--- src/rtl/data_mem_access_unit.sv ---
// data_mem_access_unit: MEM-stage load/store engine with request/ack handshake,
// byte-lane steering, load extension, misalignment detection and access timeout.
module data_mem_access_unit #(
    parameter int TIMEOUT_CYCLES = 255
) (
    input  logic        CLK,
    input  logic        RESET,
    input  logic [3:0]  MEM_RW,
    input  logic [31:0] ADDRESS,
    input  logic [31:0] STORE_DATA,
    output logic        BUSY,
    output logic [31:0] LOAD_DATA,
    output logic        MISALIGNED,
    output logic        BUS_ERROR,
    output logic        MEM_READ,
    output logic        MEM_WRITE,
    output logic [31:0] MEM_ADDR,
    output logic [31:0] MEM_WRITEDATA,
    output logic [3:0]  MEM_BYTE_EN,
    input  logic [31:0] MEM_READDATA,
    input  logic        MEM_ACK
);

    typedef enum logic [1:0] {S_IDLE, S_WAIT, S_DONE} state_t;

    state_t      state_q, state_d;
    logic [15:0] cnt_q, cnt_d;
    logic [2:0]  op_q, op_d;
    logic [1:0]  lane_q, lane_d;
    logic [31:0] load_data_q, load_data_d;
    logic        bus_error_q, bus_error_d;
    logic        mem_read_q, mem_read_d;
    logic        mem_write_q, mem_write_d;
    logic [31:0] mem_addr_q, mem_addr_d;
    logic [31:0] mem_wdata_q, mem_wdata_d;
    logic [3:0]  mem_be_q, mem_be_d;

    logic [2:0]  op;
    logic        is_store, is_half, is_word, misaligned;
    logic [3:0]  be;
    logic [31:0] wdata, rd_word, rd_ext;

    always_comb begin
        op         = MEM_RW[2:0];
        is_store   = (op == 3'b011) || (op[2:1] == 2'b11);
        is_half    = (op[1:0] == 2'b01) || (op == 3'b110);
        is_word    = (op == 3'b010) || (op == 3'b111);
        misaligned = (is_half && ADDRESS[0]) || (is_word && (ADDRESS[1:0] != 2'b00));
        be         = !is_store ? 4'b0000 :
                     is_word   ? 4'b1111 :
                     is_half   ? (ADDRESS[1] ? 4'b1100 : 4'b0011) :
                                 4'b0001 << ADDRESS[1:0];
        wdata      = !is_store ? 32'h0 :
                     is_word   ? STORE_DATA :
                     is_half   ? {2{STORE_DATA[15:0]}} :
                                 {4{STORE_DATA[7:0]}};
        rd_word    = MEM_READDATA >> {lane_q, 3'b000};
        rd_ext     = (op_q == 3'b000) ? {{24{rd_word[7]}}, rd_word[7:0]} :
                     (op_q == 3'b100) ? {24'h0, rd_word[7:0]} :
                     (op_q == 3'b001) ? {{16{rd_word[15]}}, rd_word[15:0]} :
                     (op_q == 3'b101) ? {16'h0, rd_word[15:0]} :
                                        MEM_READDATA;
    end

    // Nothing is accepted while reset is held, so BUSY/MISALIGNED stay low then.
    always_comb begin
        state_d     = state_q;
        cnt_d       = cnt_q;
        op_d        = op_q;
        lane_d      = lane_q;
        load_data_d = load_data_q;
        bus_error_d = 1'b0;
        mem_read_d  = mem_read_q;
        mem_write_d = mem_write_q;
        mem_addr_d  = mem_addr_q;
        mem_wdata_d = mem_wdata_q;
        mem_be_d    = mem_be_q;
        BUSY        = 1'b0;
        MISALIGNED  = 1'b0;
        case (state_q)
            S_IDLE: begin
                if (MEM_RW[3] && RESET) begin
                    if (misaligned) begin
                        MISALIGNED = 1'b1;
                    end else begin
                        BUSY        = 1'b1;
                        op_d        = op;
                        lane_d      = ADDRESS[1:0];
                        mem_addr_d  = {ADDRESS[31:2], 2'b00};
                        mem_wdata_d = wdata;
                        mem_be_d    = be;
                        mem_read_d  = !is_store;
                        mem_write_d = is_store;
                        cnt_d       = 16'h0;
                        state_d     = S_WAIT;
                    end
                end
            end
            S_WAIT: begin
                BUSY = 1'b1;
                if (MEM_ACK) begin
                    mem_read_d  = 1'b0;
                    mem_write_d = 1'b0;
                    load_data_d = mem_read_q ? rd_ext : load_data_q;
                    state_d     = S_DONE;
                end else if (cnt_q == 16'(TIMEOUT_CYCLES - 1)) begin
                    mem_read_d  = 1'b0;
                    mem_write_d = 1'b0;
                    bus_error_d = 1'b1;
                    load_data_d = mem_read_q ? 32'h0 : load_data_q;
                    state_d     = S_DONE;
                end else begin
                    cnt_d = cnt_q + 16'h1;
                end
            end
            S_DONE:  state_d = S_IDLE;
            default: state_d = S_IDLE;
        endcase
    end

    always_ff @(posedge CLK or negedge RESET) begin
        if (!RESET) begin
            state_q     <= S_IDLE;
            cnt_q       <= 16'h0;
            op_q        <= 3'b000;
            lane_q      <= 2'b00;
            load_data_q <= 32'h0;
            bus_error_q <= 1'b0;
            mem_read_q  <= 1'b0;
            mem_write_q <= 1'b0;
            mem_addr_q  <= 32'h0;
            mem_wdata_q <= 32'h0;
            mem_be_q    <= 4'b0000;
        end else begin
            state_q     <= state_d;
            cnt_q       <= cnt_d;
            op_q        <= op_d;
            lane_q      <= lane_d;
            load_data_q <= load_data_d;
            bus_error_q <= bus_error_d;
            mem_read_q  <= mem_read_d;
            mem_write_q <= mem_write_d;
            mem_addr_q  <= mem_addr_d;
            mem_wdata_q <= mem_wdata_d;
            mem_be_q    <= mem_be_d;
        end
    end

    assign LOAD_DATA     = load_data_q;
    assign BUS_ERROR     = bus_error_q;
    assign MEM_READ      = mem_read_q;
    assign MEM_WRITE     = mem_write_q;
    assign MEM_ADDR      = mem_addr_q;
    assign MEM_WRITEDATA = mem_wdata_q;
    assign MEM_BYTE_EN   = mem_be_q;

endmodule

--- config.mk ---
export PLATFORM = asap7
export DESIGN_NAME = data_mem_access_unit
export DESIGN_NICKNAME = d
export VERILOG_FILES = /design/src/rtl/data_mem_access_unit.sv
export SDC_FILE = /design/constraint.sdc
export NUM_CORES = 1
export LEC_CHECK = 0
export ABC_AREA = 1
export BUFFER_PORTS_ARGS = -buffer_cell BUFx2_ASAP7_75t_R
export CORE_ASPECT_RATIO = 0.9
export CORE_MARGIN = 1.2
export CORE_UTILIZATION = 45
export CORNER = BC
export CTS_CLUSTER_DIAMETER = 15
export DETAILED_ROUTE_END_ITERATION = 16
export GPL_TIMING_DRIVEN = 1
export PLACE_DENSITY = 0.69
export SKIP_CTS_REPAIR_TIMING = 1
export SLEW_MARGIN = 20
export SYNTH_ARGS = -nofsm -noshare
export SYNTH_HDL_FRONTEND = slang
export SYNTH_SLANG_ARGS = --single-unit
--- constraint.sdc ---
# times in ps, capacitances in fF
create_clock -name CLK -period 295 [get_ports CLK]
set_clock_uncertainty 5 [all_clocks]
set_input_delay 29.5 -clock CLK [delete_from_list [all_inputs] [get_ports CLK]]
set_output_delay 29.5 -clock CLK [all_outputs]
set_load 1 [all_outputs]
After elaboration in Yosys (flattened, before gate mapping)
Cells that the tools add are included.

operators by class
  $add $sub $neg = 1
  $mul = 0
  divide/modulo/power cells = 0
  order comparisons = 0
  eq/ne operators = 16
  shift operators = 2
  mux-type cells = 42
  bitwise operators = 1
  reduce and logical (&&, ||, !) cells = 18

operators with widths
  cell                                                   count
  two-way mux 32 bit                                     11
  two-way mux 16 bit                                     4
  one-hot mux 16 bit (2 select lines)                    1
  >> shifter 32 x 5 -> 16 bit                            1
  adder 16 x 1 -> 16 bit (second input constant)         1
  equality test 16 x 8 -> 1 bit (second input constant)  1
  two-way mux 4 bit                                      4
  two-way mux 1 bit                                      14
  equality test 3 bit (second input constant)            4
  AND reduction 3 bit                                    3
  two-way mux 2 bit                                      4
  != test 2 bit (second input constant)                  4
  equality test 3 x 2 -> 1 bit (second input constant)   2
  one-hot mux 1 bit (2 select lines)                     3
  nonzero test 2 bit                                     3
  AND reduction 5 bit                                    1
  equality test 2 x 1 -> 1 bit (second input constant)   2
  logical OR 1 bit                                       4
  one-hot mux 2 bit (2 select lines)                     1
  AND reduction 4 bit                                    1
  << shifter 1 x 2 -> 4 bit (first input constant)       1
  equality test 3 x 1 -> 1 bit (second input constant)   1
  logical AND 1 bit                                      3
  zero test 3 bit                                        1
  5 further kinds                                        5

storage, ports and cells
  bits in registers = 124
  bits in latches = 0
  memory bits (writable) = 0
  memory bits (read-only) = 0
  bits of input ports = 103
  word-level logic and storage cells = 91
  memories kept = 0

Depth between registers and ports, before layout
Gate-level depths: netlist (run 1).

  depth in word-level cells = 7
  mapped depth = 10
  gate-level depth less buffers = 8

Worst setup path after synthesis (run 1)
OpenSTA, ideal clock, no wires.

  path kind = register -> register
  start = reg cnt_q[0]
  end = reg cnt_q[11]
  setup time = 15.0 ps
  arrival = 197.6 ps
  setup slack = 77.5 ps
  stages on the path, launching flop included = 9
  buffers on the path = 0
  cell sequence = DFFASRHQNx1 -> NOR2x1 -> NAND2x1 -> NOR2x1 -> INVx1 -> OAI21x1 -> AOI21x1 -> NAND2x2 -> NAND2x2

on the way
  cells in the longest elaborated chain, start to end = 4
  elaborated cells between the ends (all ways) = 7
  classes of those cells = 1 x add/sub; 2 x eq/ne; 3 x mux; 1 x reduce/logical

ends and longest elaborated chain
  element                              RTL line  text
  start: declaration                   27        logic [15:0] cnt_q, cnt_d;
  start signal: assignment             136       cnt_q <= cnt_d;
  adder 16 x 1 -> 16 bit               113       cnt_d = cnt_q + 16'h1;
  two-way mux 16 bit                   106       end else if (cnt_q == 16'(TIMEOUT_CYCLES - 1)) begin
  two-way mux 16 bit                   101       if (MEM_ACK) begin
  one-hot mux 16 bit (2 select lines)  80        case (state_q)

Several ways; a longest one is shown, not always the timed one. The select of a mux whose other input is x is not followed.
A chain may end at the register's enable or synchronous reset.

Final worst setup path (run 1)
  start = reg state_q[1]
  end = reg mem_addr_q[7] (netlist: MEM_ADDR[7])

on the way
  cells in the longest elaborated chain, start to end = 2

ends and longest elaborated chain
  element                               RTL line  text
  start: declaration                    26        state_t state_q, state_d;
  start signal: assignment              135       state_q <= state_d;
  zero test 2 bit                       80
  AND reduction 3 bit (no source line)  --
  end signal: assignment                143       mem_addr_q <= mem_addr_d;
  end: declaration                      34        logic [31:0] mem_addr_q, mem_addr_d;

No other way between the ends.

==> flow_summary_export.csv, run 1 <==
group,metric,value,unit
die,die-area,346,um^2
worst_setup_path,startpoint,"state_q[1]",
synthesis,synthArstFlopShare,100,%
worst_setup_path,worst_ep_required_time,336,ps
sta,drv_slew,0,
cells_and_area,final_cell_mix,"429 x BUFx2, 169 x OAI21x1, 165 x INVx1, 152 x NAND2x1",
cells_and_area,final_nets,1553,
global_routing,overflow,0,
worst_setup_path,cp.arrival,301,ps
sta,slew_headroom,16.5,%
global_routing,grt_pass1_wl,4140,um
worst_hold_path,hold_class,"in2async",
route,drt_wl_total,2830,um
synthesis,syn_avg_cell_area,0.129,um^2
sta,worst_hold_slack,-7.34,ps
run_status,violations,"hold timing",
global_routing,grt_usage,9.13,%
sta,finalSetupViolations,0,
synthesis,synth_cell_types,31,
route,drtIter0Drc,180,
run,cap_violations,0,
global_routing,grt_max_degree,126,
cells_and_area,antenna_cells,0,
placed_design,hpwl,1980,um
synthesis,syn_inst,914,
cells_and_area,stdcell_area,163,um^2
power,p_leak,79.2,nW
cells_and_area,drive_gt1_share,36.2,%
worst_setup_path,crit_type,"reg2reg",
sta,finalHoldViolCount,13,
worst_setup_path,crit_fanout,70,
power,p_per_area,17400,nW/um^2
worst_setup_path,start_kind,"flop",
placed_design,dp.cells,1318,
synthesis,yosysTopAreaCell,"DFFASRHQNx1",
placed_design,placed_cell_area,139,um^2
sta,rsz0062_at_grt,"no",
placed_design,dp_slack,59.7,ps
sta,tns,0,ps
clock_tree,cts_max_path_buffers,2,
synthesis,synth_warnings,1,
synthesis,yosysSeqAreaShare,39.8,%
worst_setup_path,r2r_start,"state_q[1]",
synthesis,synth_top_area_share,39.8,%
route,post-route-drc-count,0,
cells_and_area,mostFrequentLayoutCell,"BUFx2",
global_routing,first_global_vias,8105,
worst_setup_path,r2r_cells,7,
worst_setup_path,critical_path.endpoint_type,"flop",
cells_and_area,area.growth.synth_to_final,38.0,%
clock_tree,cts.clk_slew.worst_paths,14,ps
clock_tree,cts_tree,"done",
die,die-height,17.8,um
synthesis,ys_ff_latch,124,
sta,fin_crit,260,ps
clock_tree,cts_root_buf,"BUFx4",
sta,setup_slack,35.4,ps
synthesis,synth_flop_cell,"DFFASRHQNx1",
power,ir_worst_vdd,6.40,mV
route,vias,9817,
cells_and_area,final_cells,1575,
route,drt_pre_antenna_iters,3,
synthesis,yosys-top-cells-area,"DFFASRHQNx1 40%, OAI21x1 17%, NAND2x1 11%",
die,start_util,45.9,%
clock_tree,insertion_delay,62,ps
route,routedWlPerCell,1.80,um
route,ant_nets,0,
die,core,257,um^2
clock_tree,cts_sinks,124,
placed_design,gp_congestion,0.549,
route,vias_per_cell,6.23,
die,fp.dieW,19.5,um
sta,post-route-period-util,88.0,%
run_status,outcome,"finished with violations",
synthesis,netlist_area,118,um^2
die,num_io_pins,208,
clock_tree,ctsHtreeMaxLevel,4,
sta,clock.fmax,3850,MHz
clock_tree,numCtsBuffers,17,
sta,worstMarginPinSlew,267,ps
die,num_rows,56,
placed_design,io_buffer_count,205,
-- worst paths after layout --
kind                       slack (ps)           endpoint
max                                35        MEM_ADDR[7]
min                                -7            op_q[0]
max reg2reg                        35        MEM_ADDR[7]
min reg2reg                        33       MEM_ADDR[23]
max in group asynchronous         205  MEM_WRITEDATA[30]
min in group CLK                    2   MEM_WRITEDATA[3]
-- worst max-delay path: stages (launching register included) --
cell         delay (ps)
DFFASRHQNx1          55
AND2x2               23
AND2x2               21
AND3x2               27
BUFx6f               34
NAND2x1              11
BUFx2                19
OAI21x1               5
-- per-stage QoR --
step / utilization, % / hold slack, ps / total power [mW]
after global routing: 63.4 / 0.987 / 2.96
after detailed placement: 54.1 / 33.0 / 2.05
final: 63.4 / -7.34 / 2.84
after CTS: 57.0 / -28.3 / 2.78
after floorplan: - / 7.60 / 1.71
after global placement: 54.1 / 32.8 / 2.04
-- per-layer routing --
layer	wire length, um	track usage [%]	up-vias
M7	0	0	-
M6	0	0	0
M5	106	2.53	0
M4	316	4.30	129
M3	1370	16.8	636
M2	1040	21.5	5223
M1	-	-	3829
-- report_power, final --
group / leakage, nW / internal, mW / switching (mW)
clock network: 4.81 / 0.372 / 0.360
registers: 13.6 / 0.796 / 0.127
logic: 60.8 / 0.522 / 0.668
-- flip-flops by register name, indices dropped and copies added, names as in the netlist --
| signal | count |
|---|---|
| lane_q | 2 |
| LOAD_DATA | 32 |
| MEM_ADDR | 30 |
| MEM_BYTE_EN | 4 |
| MEM_WRITE | 1 |
| state_q | 2 |
| BUS_ERROR | 1 |
| MEM_READ | 1 |
| MEM_WRITEDATA | 32 |
| op_q | 3 |
| cnt_q | 16 |
-- synth_stat cells (6+ instances only) --
cell and number:
OAI21x1 169, INVx1 165, NAND2x1 152, DFFASRHQNx1 124
NOR2x1 59, AO21x1 52, BUFx2 41, AOI21x1 27
AOI22x1 22, NAND2x2 14, AND3x1 13, OA21x2 12
BUFx3 10, AND2x2 9, NAND3x1 9, OR2x2 8
AO22x1 6
-- area by class of cell --
cell class	count	area, um^2
Fill cell	1377	94.1
Multi-Input combinational cell	567	59.4
Sequential cell	124	47.0
Timing Repair Buffer	447	33.0
Inverter	167	7.33
Tie cell	126	5.51
Clock inverter	15	4.10
Clock buffer	17	3.37
Tap cell	112	3.27
-- kinds of logic after synthesis --
| logic type | Yosys count | synth area share [%] |
|---|---|---|
| buffers and inverters | 221 | 9.81 |
| AND/OR/NAND/NOR | 273 | 21.8 |
| flip-flops | 124 | 39.8 |
| XOR/XNOR | 3 | 0.407 |
| AO/OA/AOI/OAI | 291 | 28.1 |
| other | 2 | 0.0741 |
Note: power is estimated with default switching activity, not from simulation.
==> inputs of run 2 (changes only) <==
clock period = 330 ps   (was 295 ps; I/O delays follow)
==> flow_summary_export.csv, run 2 (same netlist as run 1, synthesis figures left out) <==
group,metric,value,unit
worst_setup_path,r2r_cells,7,
placed_design,io_buffer_count,205,
cells_and_area,antenna_cells,0,
clock_tree,cts_root_buf,"BUFx4",
route,vias_per_cell,6.26,
cells_and_area,fillCellCount,1354,
global_routing,grt_usage,9.18,%
die,die-height,17.8,um
worst_setup_path,start_kind,"flop",
run_status,outcome,"finished with violations",
worst_setup_path,crit_fanout,23,
route,drt_wl_total,2770,um
clock_tree,cts.clk_slew.worst_paths,15,ps
route,drtIter0Drc,164,
sta,worstMarginPinSlew,266,ps
sta,rsz0062_at_grt,"no",
global_routing,grt_max_degree,125,
die,die-area,346,um^2
sta,finalSetupViolations,0,
clock_tree,ctsHtreeMaxLevel,4,
die,num_io_pins,208,
sta,tns,0,ps
worst_setup_path,critical_path.endpoint_type,"output pin",
die,core,257,um^2
clock_tree,cts_sinks,124,
worst_setup_path,worst_ep_required_time,292,ps
cells_and_area,final_nets,1509,
power,ir_worst_vdd,5.89,mV
worst_hold_path,hold_class,"in2async",
global_routing,first_global_vias,8228,
route,ant_nets,0,
power,p_leak,76.3,nW
route,wl_m4,284,um
route,routedWlPerCell,1.81,um
sta,worst_hold_slack,-0.698,ps
sta,fin_crit,283,ps
route,drt_pre_antenna_iters,4,
cells_and_area,multi_input_area,59.4,um^2
global_routing,overflow,0,
clock_tree,insertion_delay,63,ps
die,num_rows,56,
die,start_util,45.9,%
placed_design,gp_congestion,0.549,
sta,post-route-period-util,85.7,%
worst_setup_path,cp.arrival,245,ps
sta,clock.fmax,3540,MHz
worst_setup_path,reg2reg_slack,53,ps
sta,finalHoldViolCount,1,
worst_setup_path,crit_type,"reg2out",
global_routing,grt_pass1_wl,4180,um
run,cap_violations,0,
cells_and_area,final_cell_mix,"387 x BUFx2, 169 x OAI21x1, 165 x INVx1, 152 x NAND2x1",
die,fp.dieW,19.5,um
route,post-route-drc-count,0,
worst_setup_path,endpoint,"BUSY",
worst_setup_path,r2r_start,"state_q[1]",
clock_tree,cts_max_path_buffers,2,
cells_and_area,mostFrequentLayoutCell,"BUFx2",
cells_and_area,drive_gt1_share,34.2,%
sta,drv_slew,0,
clock_tree,numCtsBuffers,17,
route,wl_m2,1050,um
worst_setup_path,startpoint,"state_q[1]",
placed_design,hpwl,1960,um
cells_and_area,seqCellArea,47.0,um^2
cells_and_area,area.growth.synth_to_final,34.1,%
clock_tree,cts_tree,"done",
worst_setup_path,reg2reg_to,"MEM_ADDR[9]",
power,p_per_area,15800,nW/um^2
route,vias,9580,
run_status,violations,"hold timing",
sta,slew_headroom,16.8,%
route,wl_m3,1330,um
==> run 2: cell types whose count changed in the layout (fill, tap and decap cells not counted) <==
cell / delta
CKINVDCx6p67: -3
BUFx2: -42
INVx3: +3
INVx4: -1
CKINVDCx8: -3
BUFx3: -2
INVx5: +4
==> run 2: per-stage QoR <==
step | total power [mW] | cells | instance area (um^2) | worst slack, ps | util, %
finish | 2.49 | 1531 | 158 | 47.2 | 61.6
global placement | 1.82 | 1316 | 139 | 83.2 | 54.0
floorplan | 1.53 | 1038 | 124 | 112 | -
detailed placement | 1.83 | 1316 | 139 | 79.9 | 54.0
CTS | 2.45 | 1348 | 145 | 43.7 | 56.4
global route | 2.59 | 1531 | 158 | 38.1 | 61.6
==> run 2: critical path: stages (launching register included) <==
cell and delay, ps:
DFFASRHQNx1 53, AND2x2 21, AND2x2 33, BUFx3 35
AO21x1 22, BUFx2 15
==> run 2: area by class of cell <==
class / count / share of cell area (%)
Multi-Input combinational cell: 567 / 37.5
Clock inverter: 15 / 1.66
Clock buffer: 17 / 2.13
Sequential cell: 124 / 29.7
Timing Repair Buffer: 403 / 18.8
Tap cell: 112 / 2.06
Inverter: 167 / 4.63
Tie cell: 126 / 3.48
==> run 2: worst min-delay path by stage <==
stage	end	slack, ps	cells past startpoint
2_1_floorplan	BUS_ERROR	11	0
3_3_place_gp	MEM_ADDR[4]	33	1
3_5_place_dp	LOAD_DATA[3]	33	1
4_1_cts	MEM_ADDR[7]	-28	3
5_1_grt	lane_q[1]	0.1	4
6_report	MEM_WRITEDATA[29]	-0.7	3
==> run 2: where the power goes <==
part	switching, mW	leakage (nW)	total [mW]	internal, mW
registers	0.116	13.6	0.827	0.711
logic	0.591	58.3	1.05	0.456
clock network	0.298	4.46	0.621	0.323
total	1.00	76.3	2.49	1.49
==> run 2: per-layer routing <==
layer	GRT usage [%]	part of all wire, %
M5	2.67	3.8
M3	17.0	48
M7	0	0
M4	3.70	10
M6	0	0
M2	21.9	38
==> inputs of run 3 (changes only) <==
CORE_MARGIN = 1   (was 1.2)
CORE_UTILIZATION = 50   (was 45)
PLACE_DENSITY = 0.76   (was 0.69)
==> flow_summary_export.csv, run 3 (same netlist as run 1, synthesis figures left out) <==
group,metric,value,unit
die,die-area,302,um^2
power,p_sw_share,40.2,%
die,die-height,16.6,um
placed_design,io_buffer_count,205,
route,ant_nets,0,
global_routing,first_global_vias,8250,
power,pwr-share-clk,24.7,%
worst_setup_path,r2r_cells,8,
route,vias,9589,
run,cap_violations,0,
sta,worst_hold_slack,-2.06,ps
die,num_rows,53,
cells_and_area,area.growth.synth_to_final,33.8,%
sta,slew_headroom,12.8,%
cells_and_area,final_nets,1508,
route,drt_wl_total,2760,um
worst_setup_path,reg2reg_to,"cnt_q[12]",
clock_tree,cts_sinks,124,
route,wl_m4,348,um
sta,worstMarginPinSlew,279,ps
die,core,231,um^2
clock_tree,insertion_delay,64,ps
power,power.switching,1.00,mW
placed_design,dp_slack,82.1,ps
die,start_util,51.1,%
cells_and_area,drive_gt1_share,34.2,%
clock_tree,numCtsBuffers,17,
route,wl_m2,942,um
global_routing,grt_max_degree,125,
power,ir_worst_vdd,8.60,mV
run_status,violations,"hold timing",
placed_design,gp_congestion,0.573,
global_routing,overflow,0,
sta,drv_slew,0,
sta,post-route-period-util,88.5,%
cells_and_area,mostFrequentLayoutCell,"BUFx2",
die,num_io_pins,208,
power,p_per_area,15800,nW/um^2
route,post-route-drc-count,0,
route,wl_m3,1360,um
clock_tree,cts_root_buf,"BUFx4",
run_status,outcome,"finished with violations",
clock_tree,cts_max_path_buffers,2,
route,routedWlPerCell,1.81,um
worst_setup_path,worst_ep_required_time,292,ps
cells_and_area,final_cell_mix,"384 x BUFx2, 169 x OAI21x1, 165 x INVx1, 152 x NAND2x1",
power,pwr-share-comb,42.1,%
placed_design,hpwl,1900,um
route,drtIter0Drc,159,
worst_setup_path,r2r_start,"state_q[1]",
route,drt_pre_antenna_iters,4,
route,vias_per_cell,6.29,
die,fp.dieW,18.2,um
clock_tree,cts_tree,"done",
clock_tree,cts.clk_slew.worst_paths,13,ps
sta,finalHoldViolCount,3,
worst_setup_path,crit_fanout,38,
worst_setup_path,reg2reg_slack,74,ps
global_routing,grt_usage,10.2,%
cells_and_area,fillCellCount,1192,
power,power_frac_seq,33.2,%
sta,rsz0062_at_grt,"no",
cells_and_area,antenna_cells,0,
global_routing,grt_pass1_wl,4050,um
worst_setup_path,critical_path.endpoint_type,"output pin",
sta,clock.fmax,3430,MHz
power,p_leak,76.0,nW
worst_setup_path,cp.arrival,254,ps
worst_setup_path,crit_type,"reg2out",
power,intPower,1.49,mW
sta,setup_slack,38.1,ps
worst_hold_path,hold_class,"in2async",
sta,tns,0,ps
sta,finalSetupViolations,0,
worst_setup_path,start_kind,"flop",
clock_tree,ctsHtreeMaxLevel,4,
sta,fin_crit,292,ps
[run 3: how the worst max path moves through the flow]
stage / to / from / slack (ps) / cells after the start
global route: MISALIGNED / state_q[1] / 30 / 6
global placement: cnt_q[11] / state_q[1] / 87 / 8
finish: MISALIGNED / state_q[1] / 38 / 6
CTS: MISALIGNED / state_q[1] / 38 / 6
detailed placement: cnt_q[12] / state_q[1] / 82 / 8
floorplan: cnt_q[11] / cnt_q[0] / 112 / 8
[run 3: layer usage]
metal | GRT usage (%) | share of wire (%) | up-vias
M7 | 0 | 0 | -
M6 | 0 | 0 | 0
M5 | 3.05 | 3.9 | 0
M4 | 4.92 | 13 | 115
M3 | 18.7 | 49 | 612
M2 | 24.2 | 34 | 5123
M1 | - | - | 3739
[run 3: stage by stage]
| stage | instance area (um^2) | util [%] | total power [mW] | hold slack [ps] | cells |
|---|---|---|---|---|---|
| final | 158 | 68.4 | 2.49 | -2.06 | 1524 |
| after global placement | 139 | 60.1 | 1.81 | 32.7 | 1312 |
| after global routing | 158 | 68.4 | 2.58 | -0.417 | 1524 |
| after CTS | 145 | 62.7 | 2.44 | -26.6 | 1344 |
| after detailed placement | 139 | 60.1 | 1.82 | 33.0 | 1312 |
| after floorplan | 124 | - | 1.53 | 11.1 | 1038 |
[run 3: area by class of cell]
type	instances	area, um^2	share of cell area (%)
Tap cell	106	3.09	1.96
Clock buffer	17	3.37	2.13
Clock inverter	15	2.58	1.63
Tie cell	126	5.51	3.49
Inverter	167	7.33	4.64
Multi-Input combinational cell	567	59.4	37.6
Sequential cell	124	47.0	29.7
Timing Repair Buffer	402	29.7	18.8
[run 3: critical path, cell delays in order (launching register included)]
cell and delay, ps:
DFFASRHQNx1 53, AND2x2 22, AND2x2 18, BUFx3 35, INVx1 26, NOR2x1 13, BUFx2 18
[run 3: power by group through the flow]
stage               Combinational [mW]  Clock (mW)  Sequential (mW)
detailed placement               0.989           0            0.835
finish                            1.05       0.615            0.827
global route                      1.11       0.639            0.837
floorplan                        0.707           0            0.821
global placement                 0.980           0            0.834
CTS                              0.991       0.619            0.825
